`config.mk`:
```
export PLATFORM = ihp-sg13g2
export DESIGN_NAME = avalon_slave_regfile
export DESIGN_NICKNAME = d
export VERILOG_FILES = /design/src/rtl/avs_slave_pkg.sv /design/src/rtl/avs_channel_fsm.sv /design/src/rtl/avalon_slave_regfile.sv
export SDC_FILE = /design/constraint.sdc
export NUM_CORES = 1
export LEC_CHECK = 0
export BUFFER_PORTS_ARGS = -buffer_cell sg13g2_buf_2
export CAP_MARGIN = 15
export CORE_UTILIZATION = 34
export DETAILED_ROUTE_END_ITERATION = 7
export PLACE_DENSITY_LB_ADDON = 0.12
export SKIP_LAST_GASP = 1
export SYNTH_ARGS = -nofsm -noshare
export SYNTH_HDL_FRONTEND = slang
export SYNTH_SLANG_ARGS = --single-unit
```
`constraint.sdc`:
```
create_clock -name clk -period 1.2 [get_ports clk]
set_input_delay 0.24 -clock clk [delete_from_list [all_inputs] [get_ports clk]]
set_output_delay 0.24 -clock clk [all_outputs]
set_load 0.03 [all_outputs]
```
`src/rtl/avs_slave_pkg.sv`:
```
// Register map, bit positions and channel state type shared by avalon_slave_regfile.
// Build option AVS_SLAVE_IRQ_EN adds the irq output and a stored CONTROL.ie bit.
package avs_slave_pkg;

    localparam logic [1:0] REG_START   = 2'd0;
    localparam logic [1:0] REG_END     = 2'd1;
    localparam logic [1:0] REG_STATUS  = 2'd2;
    localparam logic [1:0] REG_CONTROL = 2'd3;

    localparam int ST_BUSY   = 0;
    localparam int ST_DONE   = 1;
    localparam int ST_ERR    = 2;

    localparam int CTL_GO    = 0;
    localparam int CTL_ABORT = 1;
    localparam int CTL_IE    = 2;

    typedef enum logic {
        IDLE = 1'b0,
        RUN  = 1'b1
    } chan_state_t;

endpackage

```
`src/rtl/avs_channel_fsm.sv`:
```
// One pixel-range channel: START/END registers, sticky done/err bits, ie and run FSM.
// ie is only stored when AVS_SLAVE_IRQ_EN is defined.
//
//   state | meaning
//   IDLE  | waiting for a go write; START/END writable
//   RUN   | core processing the range; busy=1, waits for done or abort
module avs_channel_fsm
    import avs_slave_pkg::*;
#(
    parameter int DATA_W = 32
) (
    input  logic                clk,
    input  logic                n_rst,
    input  logic                wr_start,
    input  logic                wr_end,
    input  logic                wr_status,
    input  logic                wr_control,
    input  logic [DATA_W-1:0]   writedata,
    input  logic [DATA_W/8-1:0] byteenable,
    input  logic                done,
    output logic [DATA_W-1:0]   start_q,
    output logic [DATA_W-1:0]   end_q,
    output logic                st_done,
    output logic                st_err,
    output logic                ie,
    output logic                start_pulse,
    output logic                busy
);

    chan_state_t state;
    logic        go;
    logic        abort;
    logic        ctl_lane0;

    assign ctl_lane0 = wr_control && byteenable[0];
    assign go        = ctl_lane0 && writedata[CTL_GO];
    assign abort     = ctl_lane0 && writedata[CTL_ABORT];
    assign busy      = (state == RUN);

    function automatic logic [DATA_W-1:0] merge_bytes(input logic [DATA_W-1:0] cur);
        logic [DATA_W-1:0] res;
        res = cur;
        for (int b = 0; b < DATA_W/8; b++) begin
            if (byteenable[b]) res[b*8 +: 8] = writedata[b*8 +: 8];
        end
        return res;
    endfunction

    // W1C clears are applied first so a same-cycle set overrides them.
    always_ff @(posedge clk or negedge n_rst) begin
        if (!n_rst) begin
            state       <= IDLE;
            start_q     <= '0;
            end_q       <= '0;
            st_done     <= 1'b0;
            st_err      <= 1'b0;
            start_pulse <= 1'b0;
        end else begin
            start_pulse <= 1'b0;
            if (wr_status && byteenable[0]) begin
                if (writedata[ST_DONE]) st_done <= 1'b0;
                if (writedata[ST_ERR])  st_err  <= 1'b0;
            end
            case (state)
                IDLE: begin
                    if (wr_start) start_q <= merge_bytes(start_q);
                    if (wr_end)   end_q   <= merge_bytes(end_q);
                    if (go) begin
                        if (start_q <= end_q) begin
                            state       <= RUN;
                            start_pulse <= 1'b1;
                        end else begin
                            st_err <= 1'b1;
                        end
                    end
                end
                RUN: begin
                    if (wr_start || wr_end) st_err <= 1'b1;
                    if (done) begin
                        state   <= IDLE;
                        st_done <= 1'b1;
                    end else if (abort) begin
                        state <= IDLE;
                    end
                end
                default: state <= IDLE;
            endcase
        end
    end

`ifdef AVS_SLAVE_IRQ_EN
    always_ff @(posedge clk or negedge n_rst) begin
        if (!n_rst)         ie <= 1'b0;
        else if (ctl_lane0) ie <= writedata[CTL_IE];
    end
`else
    assign ie = 1'b0;
`endif

endmodule

```
`src/rtl/avalon_slave_regfile.sv`:
```
// Avalon-MM slave register file with NUM_CH independent Sobel pixel-range channels.
// Build option AVS_SLAVE_IRQ_EN adds the registered irq output.
module avalon_slave_regfile
    import avs_slave_pkg::*;
#(
    parameter int          DATA_W   = 32,
    parameter int          NUM_CH   = 2,
    parameter int          ADDR_W   = 4,
    parameter logic [31:0] ID_VALUE = 32'h50B3_0002
) (
    input  logic                     clk,
    input  logic                     n_rst,
    input  logic                     read,
    input  logic                     write,
    input  logic [ADDR_W-1:0]        address,
    input  logic [DATA_W-1:0]        writedata,
    input  logic [DATA_W/8-1:0]      byteenable,
    output logic [DATA_W-1:0]        readdata,
    output logic                     readdatavalid,
    input  logic [NUM_CH-1:0]        done,
    output logic [NUM_CH*DATA_W-1:0] startpixel,
    output logic [NUM_CH*DATA_W-1:0] endpixel,
    output logic [NUM_CH-1:0]        start_pulse,
    output logic [NUM_CH-1:0]        busy
`ifdef AVS_SLAVE_IRQ_EN
    ,
    output logic                     irq
`endif
);

    localparam int CH_W = ADDR_W - 2;

    logic [CH_W-1:0]   ch;
    logic [1:0]        off;
    logic              in_range;
    logic              wr_fire;
    logic              rd_fire;
    logic [DATA_W-1:0] rd_mux;
    logic [NUM_CH-1:0] st_done;
    logic [NUM_CH-1:0] st_err;
    logic [NUM_CH-1:0] ie_q;

    assign ch       = address[ADDR_W-1:2];
    assign off      = address[1:0];
    assign in_range = int'(ch) < NUM_CH;
    assign wr_fire  = write && in_range;
    // A write wins over a simultaneous read; the read is dropped entirely.
    assign rd_fire  = read && !write;

    for (genvar i = 0; i < NUM_CH; i++) begin : g_ch
        logic sel;
        assign sel = wr_fire && (int'(ch) == i);

        avs_channel_fsm #(.DATA_W(DATA_W)) u_ch (
            .clk         (clk),
            .n_rst       (n_rst),
            .wr_start    (sel && (off == REG_START)),
            .wr_end      (sel && (off == REG_END)),
            .wr_status   (sel && (off == REG_STATUS)),
            .wr_control  (sel && (off == REG_CONTROL)),
            .writedata   (writedata),
            .byteenable  (byteenable),
            .done        (done[i]),
            .start_q     (startpixel[i*DATA_W +: DATA_W]),
            .end_q       (endpixel[i*DATA_W +: DATA_W]),
            .st_done     (st_done[i]),
            .st_err      (st_err[i]),
            .ie          (ie_q[i]),
            .start_pulse (start_pulse[i]),
            .busy        (busy[i])
        );
    end

    always_comb begin
        rd_mux = '0;
        if (in_range) begin
            for (int i = 0; i < NUM_CH; i++) begin
                if (int'(ch) == i) begin
                    case (off)
                        REG_START:  rd_mux = startpixel[i*DATA_W +: DATA_W];
                        REG_END:    rd_mux = endpixel[i*DATA_W +: DATA_W];
                        REG_STATUS: begin
                            rd_mux[ST_BUSY] = busy[i];
                            rd_mux[ST_DONE] = st_done[i];
                            rd_mux[ST_ERR]  = st_err[i];
                        end
                        default:    rd_mux[CTL_IE] = ie_q[i];
                    endcase
                end
            end
        end else if ((&ch) && (off == REG_START)) begin
            rd_mux = DATA_W'(ID_VALUE);
        end
    end

    always_ff @(posedge clk or negedge n_rst) begin
        if (!n_rst) begin
            readdata      <= '0;
            readdatavalid <= 1'b0;
        end else begin
            readdatavalid <= rd_fire;
            readdata      <= rd_fire ? rd_mux : '0;
        end
    end

`ifdef AVS_SLAVE_IRQ_EN
    always_ff @(posedge clk or negedge n_rst) begin
        if (!n_rst) irq <= 1'b0;
        else        irq <= |(st_done & ie_q);
    end
`endif

endmodule

```
# Yosys cells after proc, flatten, opt, wreduce, memory -nomap -nowiden
# Cells that the tools add are included.
[word_totals]
in_bits = 46
wordCells = 121
out_inout_bits = 165
register_bits = 169
[classes]
n_eq_ne = 4
bitwise = 2
reduce_logical = 43
n_mux = 43
n_lt_le_gt_ge = 3
[op_table]
columns = ["operator", "n"]
rows = [
  ["32-bit two-way mux", 4],
  ["29-bit one-hot mux with 2 select lines", 2],
  ["32-bit less-or-equal comparator", 2],
  ["3-bit AND reduction", 16],
  ["31-bit two-way mux", 1],
  ["1-bit two-way mux", 28],
  ["1-bit logical AND", 21],
  ["2-bit one-hot mux with 3 select lines", 2],
  ["1-bit one-hot mux with 2 select lines", 4],
  ["2-bit equality test, second input constant", 3],
  ["1-bit one-hot mux with 3 select lines", 2],
  ["2-bit zero test", 2],
  ["2-bit by 1-bit equality test with 1-bit output, second input constant", 1],
  ["1-bit logical OR", 2],
  ["2-bit < comparator, second input constant", 1],
  ["1-bit NOT", 2],
  ["2-bit AND reduction", 1],
  ["1-bit zero test", 1],
]

# Logic depth before layout (Yosys ltp)
# Gate-level depths: netlist of run 1.
[depth]
ltp_word = 9
mapped_depth = 9

# Modules after synthesis
# From an unflattened synthesis of run 1, not the netlist that was laid out.
[hier_totals]
cells_unflattened = 826
hier_area_um2 = 16395.4
[modules_own_cells]
columns = ["module", "n_inst", "area_each_um2", "cells_per_inst"]
rows = [
  ["avs_channel_fsm (g_ch[0].u_ch)", 1, 6172.4, 304],
  ["avs_channel_fsm (g_ch[1].u_ch)", 1, 6134.4, 299],
  ["avalon_slave_regfile", 1, 4088.6, 223],
]

# Worst setup path after synthesis of run 1
# No wires, ideal clock.
[synth_path]
path_kind = "reg-to-reg"
from = "reg g_ch[0].u_ch.end_q[30]"
to = "reg g_ch[0].u_ch.st_err"
path_stages_with_launch = 9
t_arrival_ns = 1.245
path_slack_ns = -0.172
path_buffers = 1
setup_time_ns = 0.126
required_time_ns = 1.074
path_cell_list = "dfrbpq_1 xnor2_1 nand4_1 nor4_2 and4_1 buf_8 nand2b_1 a21oi_2 nand3b_1"
[synth_between]
elab_chain_len = 4
[synth_rtl]
columns = ["element", "line_no", "rtl"]
rows = [
  ["start, declared", "avs_channel_fsm.sv:22", "output logic [DATA_W-1:0] end_q,"],
  ["start signal, assigned", "avs_channel_fsm.sv:67", "if (wr_end) end_q <= merge_bytes(end_q);"],
  ["32-bit less-or-equal comparator", "avs_channel_fsm.sv:69", "if (start_q <= end_q) begin"],
  ["1-bit two-way mux", "avs_channel_fsm.sv:69", ""],
  ["1-bit two-way mux", "avs_channel_fsm.sv:68", "if (go) begin"],
  ["1-bit one-hot mux with 2 select lines", "avs_channel_fsm.sv:64", "case (state)"],
  ["end signal, assigned", "avs_channel_fsm.sv:62", "if (writedata[ST_ERR]) st_err <= 1'b0;"],
  ["end signal, assigned", "avs_channel_fsm.sv:73", "st_err <= 1'b1;"],
  ["end signal, assigned", "avs_channel_fsm.sv:78", "if (wr_start || wr_end) st_err <= 1'b1;"],
  ["end, declared", "avs_channel_fsm.sv:24", "output logic st_err,"],
]
# Every way passes these cells.
# A chain may end at the register's enable or synchronous reset.

# Final worst setup path of run 1
[layout_path]
from = "reg g_ch[1].u_ch.end_q[25]"
to = "reg g_ch[1].u_ch.state"
[layout_between]
elab_chain_len = 4
[layout_rtl]
columns = ["element", "line_no", "rtl"]
rows = [
  ["start, declared", "avs_channel_fsm.sv:22", ""],
  ["start signal, assigned", "avs_channel_fsm.sv:67", ""],
  ["32-bit less-or-equal comparator", "avs_channel_fsm.sv:69", ""],
  ["1-bit two-way mux", "avs_channel_fsm.sv:69", ""],
  ["1-bit two-way mux", "avs_channel_fsm.sv:68", ""],
  ["1-bit one-hot mux with 2 select lines", "avs_channel_fsm.sv:64", ""],
  ["end signal, assigned", "avs_channel_fsm.sv:70", "state <= RUN;"],
  ["end signal, assigned", "avs_channel_fsm.sv:80", "state <= IDLE;"],
  ["end signal, assigned", "avs_channel_fsm.sv:83", "state <= IDLE;"],
  ["end, declared", "avs_channel_fsm.sv:30", "chan_state_t state;"],
]
# Every way passes these cells.

==> flow_summary.toml, run 1 <==
[synthesis]
yosysTopAreaCell = "dfrbpq_1"
synth_most_common_cell = "dfrbpq_1"
syn_avg_cell_area_um2 = 18.54
synth.area.top_cells = "dfrbpq_1 50%, mux2_1 17%, o21ai_1 3.2%, nand2_1 2.8%, nor2_1 2.6%"
yosys_most_used_dff = "dfrbpq_1"
syn-instance-count = 893
synth_common_cells = "169 x dfrbpq_1, 153 x mux2_1, 64 x nand2_1"
ys_seq_area_share_pct = 50.00
yosysWarnings = 1
ys_ff_latch = 169
syn_area_um2 = 16560
synth_top_area_share_pct = 50.00
synth_nets = 939
yosys.cell_types.count = 39

[worst_setup_path]
cp_slowest_stage_delay_ns = 0.19
crit_fanout = 3
critical_path_required_ns = 1.46
cp_cell_sequence = "xor2_1 -> nor4_2 -> nand4_1 -> buf_2 -> nor3_2 -> buf_2 -> o21ai_1 -> buf_1 -> nor2_2 -> a21oi_2"
worstPathArrival_ns = 1.63
path_buf_inv = 3
critPathSlowestCell = "nor4_2"
timing_worst_setup_path_type = "reg2reg"
crit_family = "simple AND/OR/NAND/NOR gates"
worstSetupStartpointType = "flop"
worstSetupEndpointType = "flop"
crit_path_frequent_cell = "buf_2"

[clocking]
numClockSinks = 169
cts_buffers = 49
cts_root_buf = "buf_8"
ctsHoldBuffers = 0
clkLatencyLatePin_ns = 0.38
clk_pin_slew_worst_paths_ns = 0.03
cts_tree = "built"
clock_path_buffers = 3
htreeDepth = 5

[job]
cap_viol_max_count = 0

[global_route]
overflow = 0
grt_first_pass_wirelength_um = 68750
grt.total_usage_pct = 9.331
grt_max_degree = 17
antenna_found_initial = 0
grt_pass1_vias = 9052

[run_status]
violations = "fanout limit, setup timing"
status = "complete, but fails checks"

[final_layout]
nFillCells = 2942
fin_cells = 1469
area_delta_synth_final_pct = 38.22
drive_gt1_share_pct = 29.82
num_antenna_cells = 0
fin_nets = 1503

[sta]
finalWorstSetupSlack_ns = -0.1784
worst_slew_pin_slew_ns = 0.2936
rsz0062_at_grt = "yes"
slew_violations = 0
fmax_mhz = 725.5
slew_headroom_pct = 88.29
fin_skew_ns = 0.01122
hold_violations = 0
drv_fanout = 1
setup_viol_count_final = 6
fin_crit_sh_pct = 114.9
period_needed_ns = 1.378

[drt]
routed_via_density = 5.651
metal2_length_um = 24120
detailroute.via_count = 8301
drt-total-wl_um = 46470
drc_errors = 0
wl_metal3_um = 21440
first_iter_violations = 406
route.metal4.wl_um = 907
wire_per_inst_um = 31.63
ant_nets = 0
dr.pass1.iters = 4

[power_and_ir_drop]
leakagePower_nw = 1731
power_mw = 20.46
pwr-share-clk_pct = 29.4
p_per_area_nw_per_um2 = 893.8
p_sw_mw = 5.283
internal_power_mw = 15.17
pwr-share-comb_pct = 25.5
switching_share_pct = 25.82
peakVddDrop_mv = 14.17
pwr-share-seq_pct = 45.1

[floorplan]
io_pins = 211
die_x_um = 255.7
initial_utilization_pct = 34.28
nWellTaps = 0
coreArea_um2 = 48300
dieArea_um2 = 65380
fp.dieH_um = 255.7
rows = 58

[place]
dp_hpwl_um = 37510
finalWeightedCongestion = 0.5288
dp_worst_setup_slack_ns = -0.2830
dp.cells = 1404
port_buffers = 210

[worst_hold_path]
hold_class = "in2reg"
-- through the flow --
step           setup TNS (ns)  cell area, um2  hold slack (ns)  utilization [%]
6_report              -0.9629           22890          0.05343            47.39
5_1_grt                -1.500           22890          0.02547            47.39
4_1_cts               -0.9388           22830          0.02700            47.27
3_5_place_dp           -19.50           21190           0.3078            43.87
3_3_place_gp           -19.54           21190           0.2972            43.87
2_1_floorplan         -0.1300           16700           0.2794                -
-- power groups by stage --
stage	clock (mW)	sequential, mW	combinational [mW]
finish	6.02	9.22	5.22
global route	6.34	9.29	5.71
CTS	6.07	9.22	5.25
detailed placement	0	9.28	5.18
global placement	0	9.26	5.20
floorplan	0	10.3	1.94
-- state kept, by name, indices dropped and copies added, names as in the netlist --
signal and flops:
g_ch.u_ch.busy 2, g_ch.u_ch.end_q 64, g_ch.u_ch.st_err 2, g_ch.u_ch.start_pulse 2, readdatavalid 1, g_ch.u_ch.st_done 2, readdata 32, g_ch.u_ch.start_q 64
-- layout by cell type, fill, tap and decap left out, types with 7 or more instances in the layout --
cell type  instances
a21oi_1           22
buf_8             59
buf_4              8
dfrbpq_2          56
dfrbpq_1         113
buf_2            268
nand4_1           14
and2_1            14
o21ai_1           59
nor3_1             8
nand2b_1          36
or2_1              7
nor4_2            12
xnor2_1           17
buf_16            16
nor2_1            59
nand2_1           64
buf_1            275
nor2b_1           34
a21o_1             7
inv_1             47
mux2_1           153
a221oi_1          18
a22oi_1           39
xor2_1            25
-- area by class of cell --
class | count | area, um2 | area share (%)
clock buffers | 54 | 1540 | 6.730
clock inverters | 9 | 48.99 | 0.2140
inverters | 40 | 221.4 | 0.9671
multi-input cells | 625 | 7577 | 33.10
flip-flops and latches | 169 | 8381 | 36.62
repair buffers | 572 | 5120 | 22.37
-- cell families after synthesis --
| logic type | count (synthesis) | synth area share, % |
|---|---|---|
| simple gates | 282 | 15.42 |
| flops | 169 | 50.00 |
| mux | 154 | 16.89 |
| compound gates | 147 | 9.250 |
| buf+inv | 99 | 4.767 |
| xor+xnor | 42 | 3.682 |
-- metal layers --
layer	vias to the layer above	GRT usage (%)	part of all wire [%]
Metal2	3775	22.53	52
Metal4	0	0.01988	2.0
Metal3	115	15.44	46
Metal1	4411	-	-
Metal5	-	0	0
-- worst min-delay path, stage by stage --
cell and delay (ns):
buf_2 0.07, nand2_1 0.04, o21ai_1 0.04
-- final timing paths --
path | depth (start not counted) | startpoint | end | slack, ns
max | 10 | g_ch[1].u_ch.end_q[25]$_DFFE_PN0P_ | g_ch[1].u_ch.busy$_DFF_PN0_ | -0.18
min | 3 | writedata[28] | g_ch[1].u_ch.end_q[28]$_DFFE_PN0P_ | 0.05
max reg2reg | 10 | g_ch[1].u_ch.end_q[25]$_DFFE_PN0P_ | g_ch[1].u_ch.busy$_DFF_PN0_ | -0.18
min reg2reg | 2 | g_ch[0].u_ch.st_done$_DFF_PN0_ | g_ch[0].u_ch.st_done$_DFF_PN0_ | 0.31
max in group asynchronous | 4 | n_rst | g_ch[0].u_ch.start_q[23]$_DFFE_PN0P_ | 0.65
min in group asynchronous | 3 | n_rst | g_ch[0].u_ch.st_done$_DFF_PN0_ | 0.27
-- what timing repair did --
action,CTS,global route
endpoints found under the setup margin,7,18
setup buffers,2,1
pin swaps,8,20
gates resized for setup,6,15
Note: power is estimated with default switching activity, not from simulation.
==> run 2: changes to the inputs <==
ABC_AREA = 1   (was unset)
==> flow_summary.toml, run 2 <==
[global_route]
grt_max_degree = 17
grt_use_metal3_pct = 15.55
use_metal2_pct = 21.40
grt_pass1_vias = 9450
antenna_found_initial = 0
grt_first_pass_wirelength_um = 66690
overflow = 0
grt_util_metal4_pct = 0.05390
top_usage_layer = "Metal2"
grt.total_usage_pct = 9.113

[worst_setup_path]
crit_start = "g_ch[0].u_ch.start_q[23]$_DFFE_PN0P_"
crit_fanout = 2
worstSetupStartpointType = "flop"
cp_cell_sequence = "inv_2 -> nand2_2 -> nor2b_2 -> nand3_1 -> nor2_2 -> nand4_1 -> nor2b_2 -> nand3_1 -> nand2_1 -> nand2_2 -> nand2_1"
rrSetupSlack_ns = -0.08
rr_startpoint = "g_ch[0].u_ch.start_q[23]$_DFFE_PN0P_"
crit_path_end = "g_ch[0].u_ch.busy$_DFF_PN0_"
critPathSlowestCell = "dfrbpq_2"
worstSetupEndpointType = "flop"
reg2regPathDepth = 11
rr_endpoint = "g_ch[0].u_ch.busy$_DFF_PN0_"
cp_slowest_stage_delay_ns = 0.19
worstPathArrival_ns = 1.52
timing_worst_setup_path_type = "reg2reg"
critical_path_required_ns = 1.45

[drt]
first_iter_violations = 357
routed_via_density = 5.471
drt-total-wl_um = 44920
dr.pass1.iters = 5
wire_per_inst_um = 26.83
drc_errors = 0
ant_nets = 0
detailroute.via_count = 9159

[floorplan]
io_pins = 211
coreArea_um2 = 46850
die_x_um = 253.2
rows = 57
initial_utilization_pct = 34.54
nWellTaps = 0
dieArea_um2 = 64090
fp.dieH_um = 253.2

[synthesis]
synth_nets = 1153
syn_avg_cell_area_um2 = 14.62
synth_most_common_cell = "nand2_1"
ys_seq_area_share_pct = 51.17
yosys_most_used_dff = "dfrbpq_1"
syn_area_um2 = 16180
yosysTopAreaCell = "dfrbpq_1"
syn-instance-count = 1107
yosys.cell_types.count = 31
yosysWarnings = 1
synth_top_area_share_pct = 51.17
ys_ff_latch = 169
synth_common_cells = "241 x nand2_1, 169 x dfrbpq_1, 158 x o21ai_1"
synth.area.top_cells = "dfrbpq_1 51%, nand2_1 11%, o21ai_1 8.9%, a22oi_1 5.0%, inv_1 3.8%"

[final_layout]
fin_cells = 1674
fin_nets = 1712
fin_area_um2 = 22410
num_antenna_cells = 0
seqCellArea_um2 = 8295
fin_util_pct = 47.83
drive_gt1_share_pct = 24.91
nFillCells = 2899
multi_input_area_um2 = 6644
reg_top3 = "g_ch.u_ch.end_q: 64 flops, g_ch.u_ch.start_q: 64 flops, readdata: 32 flops"
mostFrequentLayoutCell = "buf_1"
area_delta_synth_final_pct = 38.48
layout_common_cells = "265 x buf_1, 241 x buf_2, 233 x nand2_1, 160 x dfrbpq_1, 158 x o21ai_1"

[place]
port_buffers = 210
dp.cells = 1604
dp_worst_setup_slack_ns = -0.1347
place_area_um2 = 20680
finalWeightedCongestion = 0.5266
dp_hpwl_um = 36130

[sta]
fmax_mhz = 783.7
worst_slew_pin_slew_ns = 0.2240
fin_skew_ns = 0.01547
fin_setup_tns_ns = -0.2586
fin_crit_sh_pct = 106.3
hold_violations = 0
slew_headroom_pct = 91.07
hold_ws_ns = 0.04344
setup_viol_count_final = 6
period_needed_ns = 1.276
rsz0062_at_grt = "yes"
finalWorstSetupSlack_ns = -0.07596
slew_violations = 0
drv_fanout = 1

[clocking]
clock_path_buffers = 3
cts_root_buf = "buf_8"
cts_tree = "built"
numClockSinks = 169
clk_pin_slew_worst_paths_ns = 0.03
clkLatencyLatePin_ns = 0.38
htreeDepth = 5
ctsHoldBuffers = 0
cts_buffers = 49

[power_and_ir_drop]
internal_power_mw = 14.58
pwr-share-clk_pct = 30.1
switching_share_pct = 25.91
p_per_area_nw_per_um2 = 878.3
peakVddDrop_mv = 17.09
p_sw_mw = 5.100
pwr-share-seq_pct = 46.5
leakagePower_nw = 1656
power_mw = 19.68
pwr-share-comb_pct = 23.3

[run_status]
status = "complete, but fails checks"
violations = "fanout limit, setup timing"

[job]
cap_viol_max_count = 0

[worst_hold_path]
hold_class = "in2reg"
## run 2: cell count changes in the layout (fill, tap and decap cells not counted), moves of 47 or more
cell / previous run / this run
dfrbpq_1: 113 / 160
dfrbpq_2: 56 / 9
inv_1: 47 / 119
mux2_1: 153 / 0
nand2_1: 64 / 233
o21ai_1: 59 / 158
## run 2: critical path, delay by kind of cell (launching register included)
kind	cells	cell delay, ns
simple gates	10	0.93
flops	1	0.19
buf+inv	1	0.03
## run 2: worst min path at each step
stage | start | end | slack [ns] | cells after the start
CTS | done[0] | g_ch[0].u_ch.st_done$_DFF_PN0_ | 0.02 | 3
floorplan | g_ch[1].u_ch.st_done$_DFF_PN0_ | g_ch[1].u_ch.st_done$_DFF_PN0_ | 0.27 | 2
global route | done[0] | g_ch[0].u_ch.st_done$_DFF_PN0_ | 0.01 | 3
detailed placement | g_ch[1].u_ch.st_done$_DFF_PN0_ | g_ch[1].u_ch.st_done$_DFF_PN0_ | 0.29 | 2
global placement | g_ch[1].u_ch.st_done$_DFF_PN0_ | g_ch[1].u_ch.st_done$_DFF_PN0_ | 0.29 | 2
finish | done[0] | g_ch[0].u_ch.st_done$_DFF_PN0_ | 0.04 | 3
## run 2: power by group through the flow
stage	clock, mW	combinational [mW]	sequential [mW]
floorplan	0	1.61	10.0
global placement	0	4.49	9.20
detailed placement	0	4.51	9.20
CTS	6.01	4.60	9.15
global route	6.27	5.08	9.23
finish	5.93	4.60	9.15
## run 2: layer usage
metal   routed length (um)  vias to the layer above  share of wire (%)
Metal5                   0                        -                  0
Metal4                 946                        0                2.1
Metal3               21030                      132                 47
Metal2               22940                     4147                 51
Metal1                   -                     4880                  -
## run 2: kinds of logic after synthesis
group	share of synthesized area (%)
AO/OA/AOI/OAI	16.23
XOR/XNOR	0.5383
buffers and inverters	8.164
flip-flops	51.17
AND/OR/NAND/NOR	23.90
## run 2: timing repair
item / 4_1_cts / 5_1_grt
setup endpoints to repair: 7 / 9
hold endpoints to repair: 0 / 0
setup buffers: 8 / 3
resized for setup: 14 / 16
pin swaps: 11 / 8
gates cloned: 0 / 0
## run 2: final cells by class
| type | count | share of cell area, % |
|---|---|---|
| Clock inverter | 9 | 0.2186 |
| Inverter | 122 | 3.125 |
| Clock buffer | 50 | 6.744 |
| Multi-Input combinational cell | 759 | 29.65 |
| Sequential cell | 169 | 37.02 |
| Timing Repair Buffer | 565 | 23.25 |
==> run 3: changes to the inputs <==
CORE_MARGIN = 22   (was unset)
==> flow_summary.toml, run 3 (synthesis results as in run 2) <==
[drt]
routed_via_density = 5.424
detailroute.via_count = 9047
drc_errors = 0
first_iter_violations = 413
drt-total-wl_um = 46140
dr.pass1.iters = 4
wire_per_inst_um = 27.66
ant_nets = 0

[sta]
fin_skew_ns = 0.01120
drv_fanout = 1
finalWorstSetupSlack_ns = -0.05289
rsz0062_at_grt = "yes"
period_needed_ns = 1.253
hold_ws_ns = 0.06461
fin_setup_tns_ns = -0.1981
worst_slew_pin_slew_ns = 0.2274
setup_viol_count_final = 6
slew_headroom_pct = 90.93
slew_violations = 0
fmax_mhz = 798.2
fin_crit_sh_pct = 104.4
hold_violations = 0

[clocking]
cts_tree = "built"
clkLatencyLatePin_ns = 0.38
clock_path_buffers = 3
numClockSinks = 169
cts_root_buf = "buf_8"
htreeDepth = 5
cts_buffers = 49
clk_pin_slew_worst_paths_ns = 0.03

[job]
cap_viol_max_count = 0

[floorplan]
initial_utilization_pct = 34.47
dieArea_um2 = 68730
coreArea_um2 = 46950
io_pins = 211
die_x_um = 262.2
fp.dieH_um = 262.2
rows = 57
nWellTaps = 0

[worst_setup_path]
critical_path_required_ns = 1.45
cp_slowest_stage_delay_ns = 0.19
critPathSlowestCell = "dfrbpq_2"
timing_worst_setup_path_type = "reg2reg"
crit_fanout = 2
worstSetupStartpointType = "flop"
worstPathArrival_ns = 1.50
cp_cell_sequence = "inv_4 -> nand2_2 -> nor2b_1 -> nand3_1 -> nor2_2 -> nand4_1 -> nor2b_2 -> nand3_1 -> buf_1 -> nand3_1 -> nand2_1"
path_buf_inv = 2
crit_family = "simple AND/OR/NAND/NOR gates"
crit_path_frequent_cell = "nand3_1"
worstSetupEndpointType = "flop"

[power_and_ir_drop]
peakVddDrop_mv = 31.11
leakagePower_nw = 1657
power_mw = 19.77
p_per_area_nw_per_um2 = 879.7

[final_layout]
area_delta_synth_final_pct = 38.86
layout_common_cells = "256 x buf_1, 240 x buf_2, 228 x nand2_1, 158 x o21ai_1, 158 x dfrbpq_1"
fin_util_pct = 47.86
reg_top3 = "g_ch.u_ch.end_q: 64 flops, g_ch.u_ch.start_q: 64 flops, readdata: 32 flops"
fin_cells = 1668
num_antenna_cells = 0
fin_nets = 1706
fin_area_um2 = 22470
nFillCells = 2909
drive_gt1_share_pct = 26.14
mostFrequentLayoutCell = "buf_1"

[global_route]
grt_max_degree = 17
grt_first_pass_wirelength_um = 68280
grt_pass1_vias = 9451
overflow = 0
grt.total_usage_pct = 8.793
antenna_found_initial = 0

[place]
dp_hpwl_um = 37560
finalWeightedCongestion = 0.5606
port_buffers = 210
dp_worst_setup_slack_ns = -0.1014
place_area_um2 = 20650
dp.cells = 1594

[run_status]
status = "complete, but fails checks"
violations = "fanout limit, setup timing"

[worst_hold_path]
hold_class = "in2reg"
## run 3: cell types whose count changed in the layout (fill, tap and decap cells not counted), sizes merged
cell / previous run / this run
buf: 615 / 609
## run 3: layout make-up
cell class / instances / area (um2) / area share [%]
Sequential cell: 169 / 8299 / 36.93
Multi-Input combinational cell: 759 / 6693 / 29.79
Clock buffer: 50 / 1511 / 6.726
Timing Repair Buffer: 559 / 5211 / 23.19
Clock inverter: 9 / 48.99 / 0.2180
Inverter: 122 / 707.6 / 3.149
## run 3: timing repair
item                       in CTS  in global routing
setup endpoints to repair       7                  7
setup buffers                  11                  4
resized for setup              19                 27
hold endpoints to repair        0                  0
pin swaps                      12                 17
cloned                          0                  0
hold buffers                    0                  0
## run 3: routing by layer
layer | routed length [um] | global-route usage [%] | vias up
Metal4 | 769 | 0 | 2
Metal2 | 23740 | 20.76 | 4056
Metal5 | 15 | 0 | -
Metal3 | 21620 | 14.97 | 104
Metal1 | - | - | 4885
## run 3: worst register-to-register path, delay by kind of cell, from the launching register on
kind | cells | stage delay, ns
and+or+nand+nor | 9 | 0.82
buffers and inverters | 2 | 0.12
DFF | 1 | 0.19
## run 3: power breakdown
part           switching [mW]  internal, mW
logic                    2.81          1.85
clock network            1.97          3.99
registers               0.386          8.76
total                    5.17          14.6
## run 3: final timing paths
kind                                                       from                              to  slack [ns]  cells past startpoint
setup / recovery           g_ch[0].u_ch.start_q[23]$_DFFE_PN0P_   g_ch[0].u_ch.st_err$_DFF_PN0_       -0.05                     11
hold / removal                                          done[1]  g_ch[1].u_ch.st_done$_DFF_PN0_        0.06                      3
setup reg to reg           g_ch[0].u_ch.start_q[23]$_DFFE_PN0P_   g_ch[0].u_ch.st_err$_DFF_PN0_       -0.05                     11
hold reg to reg                  g_ch[0].u_ch.st_done$_DFF_PN0_  g_ch[0].u_ch.st_done$_DFF_PN0_        0.31                      2
max in group asynchronous                                 n_rst          readdata[25]$_DFF_PN0_        0.53                      4
min in group asynchronous                                 n_rst           readdata[9]$_DFF_PN0_        0.34                      2
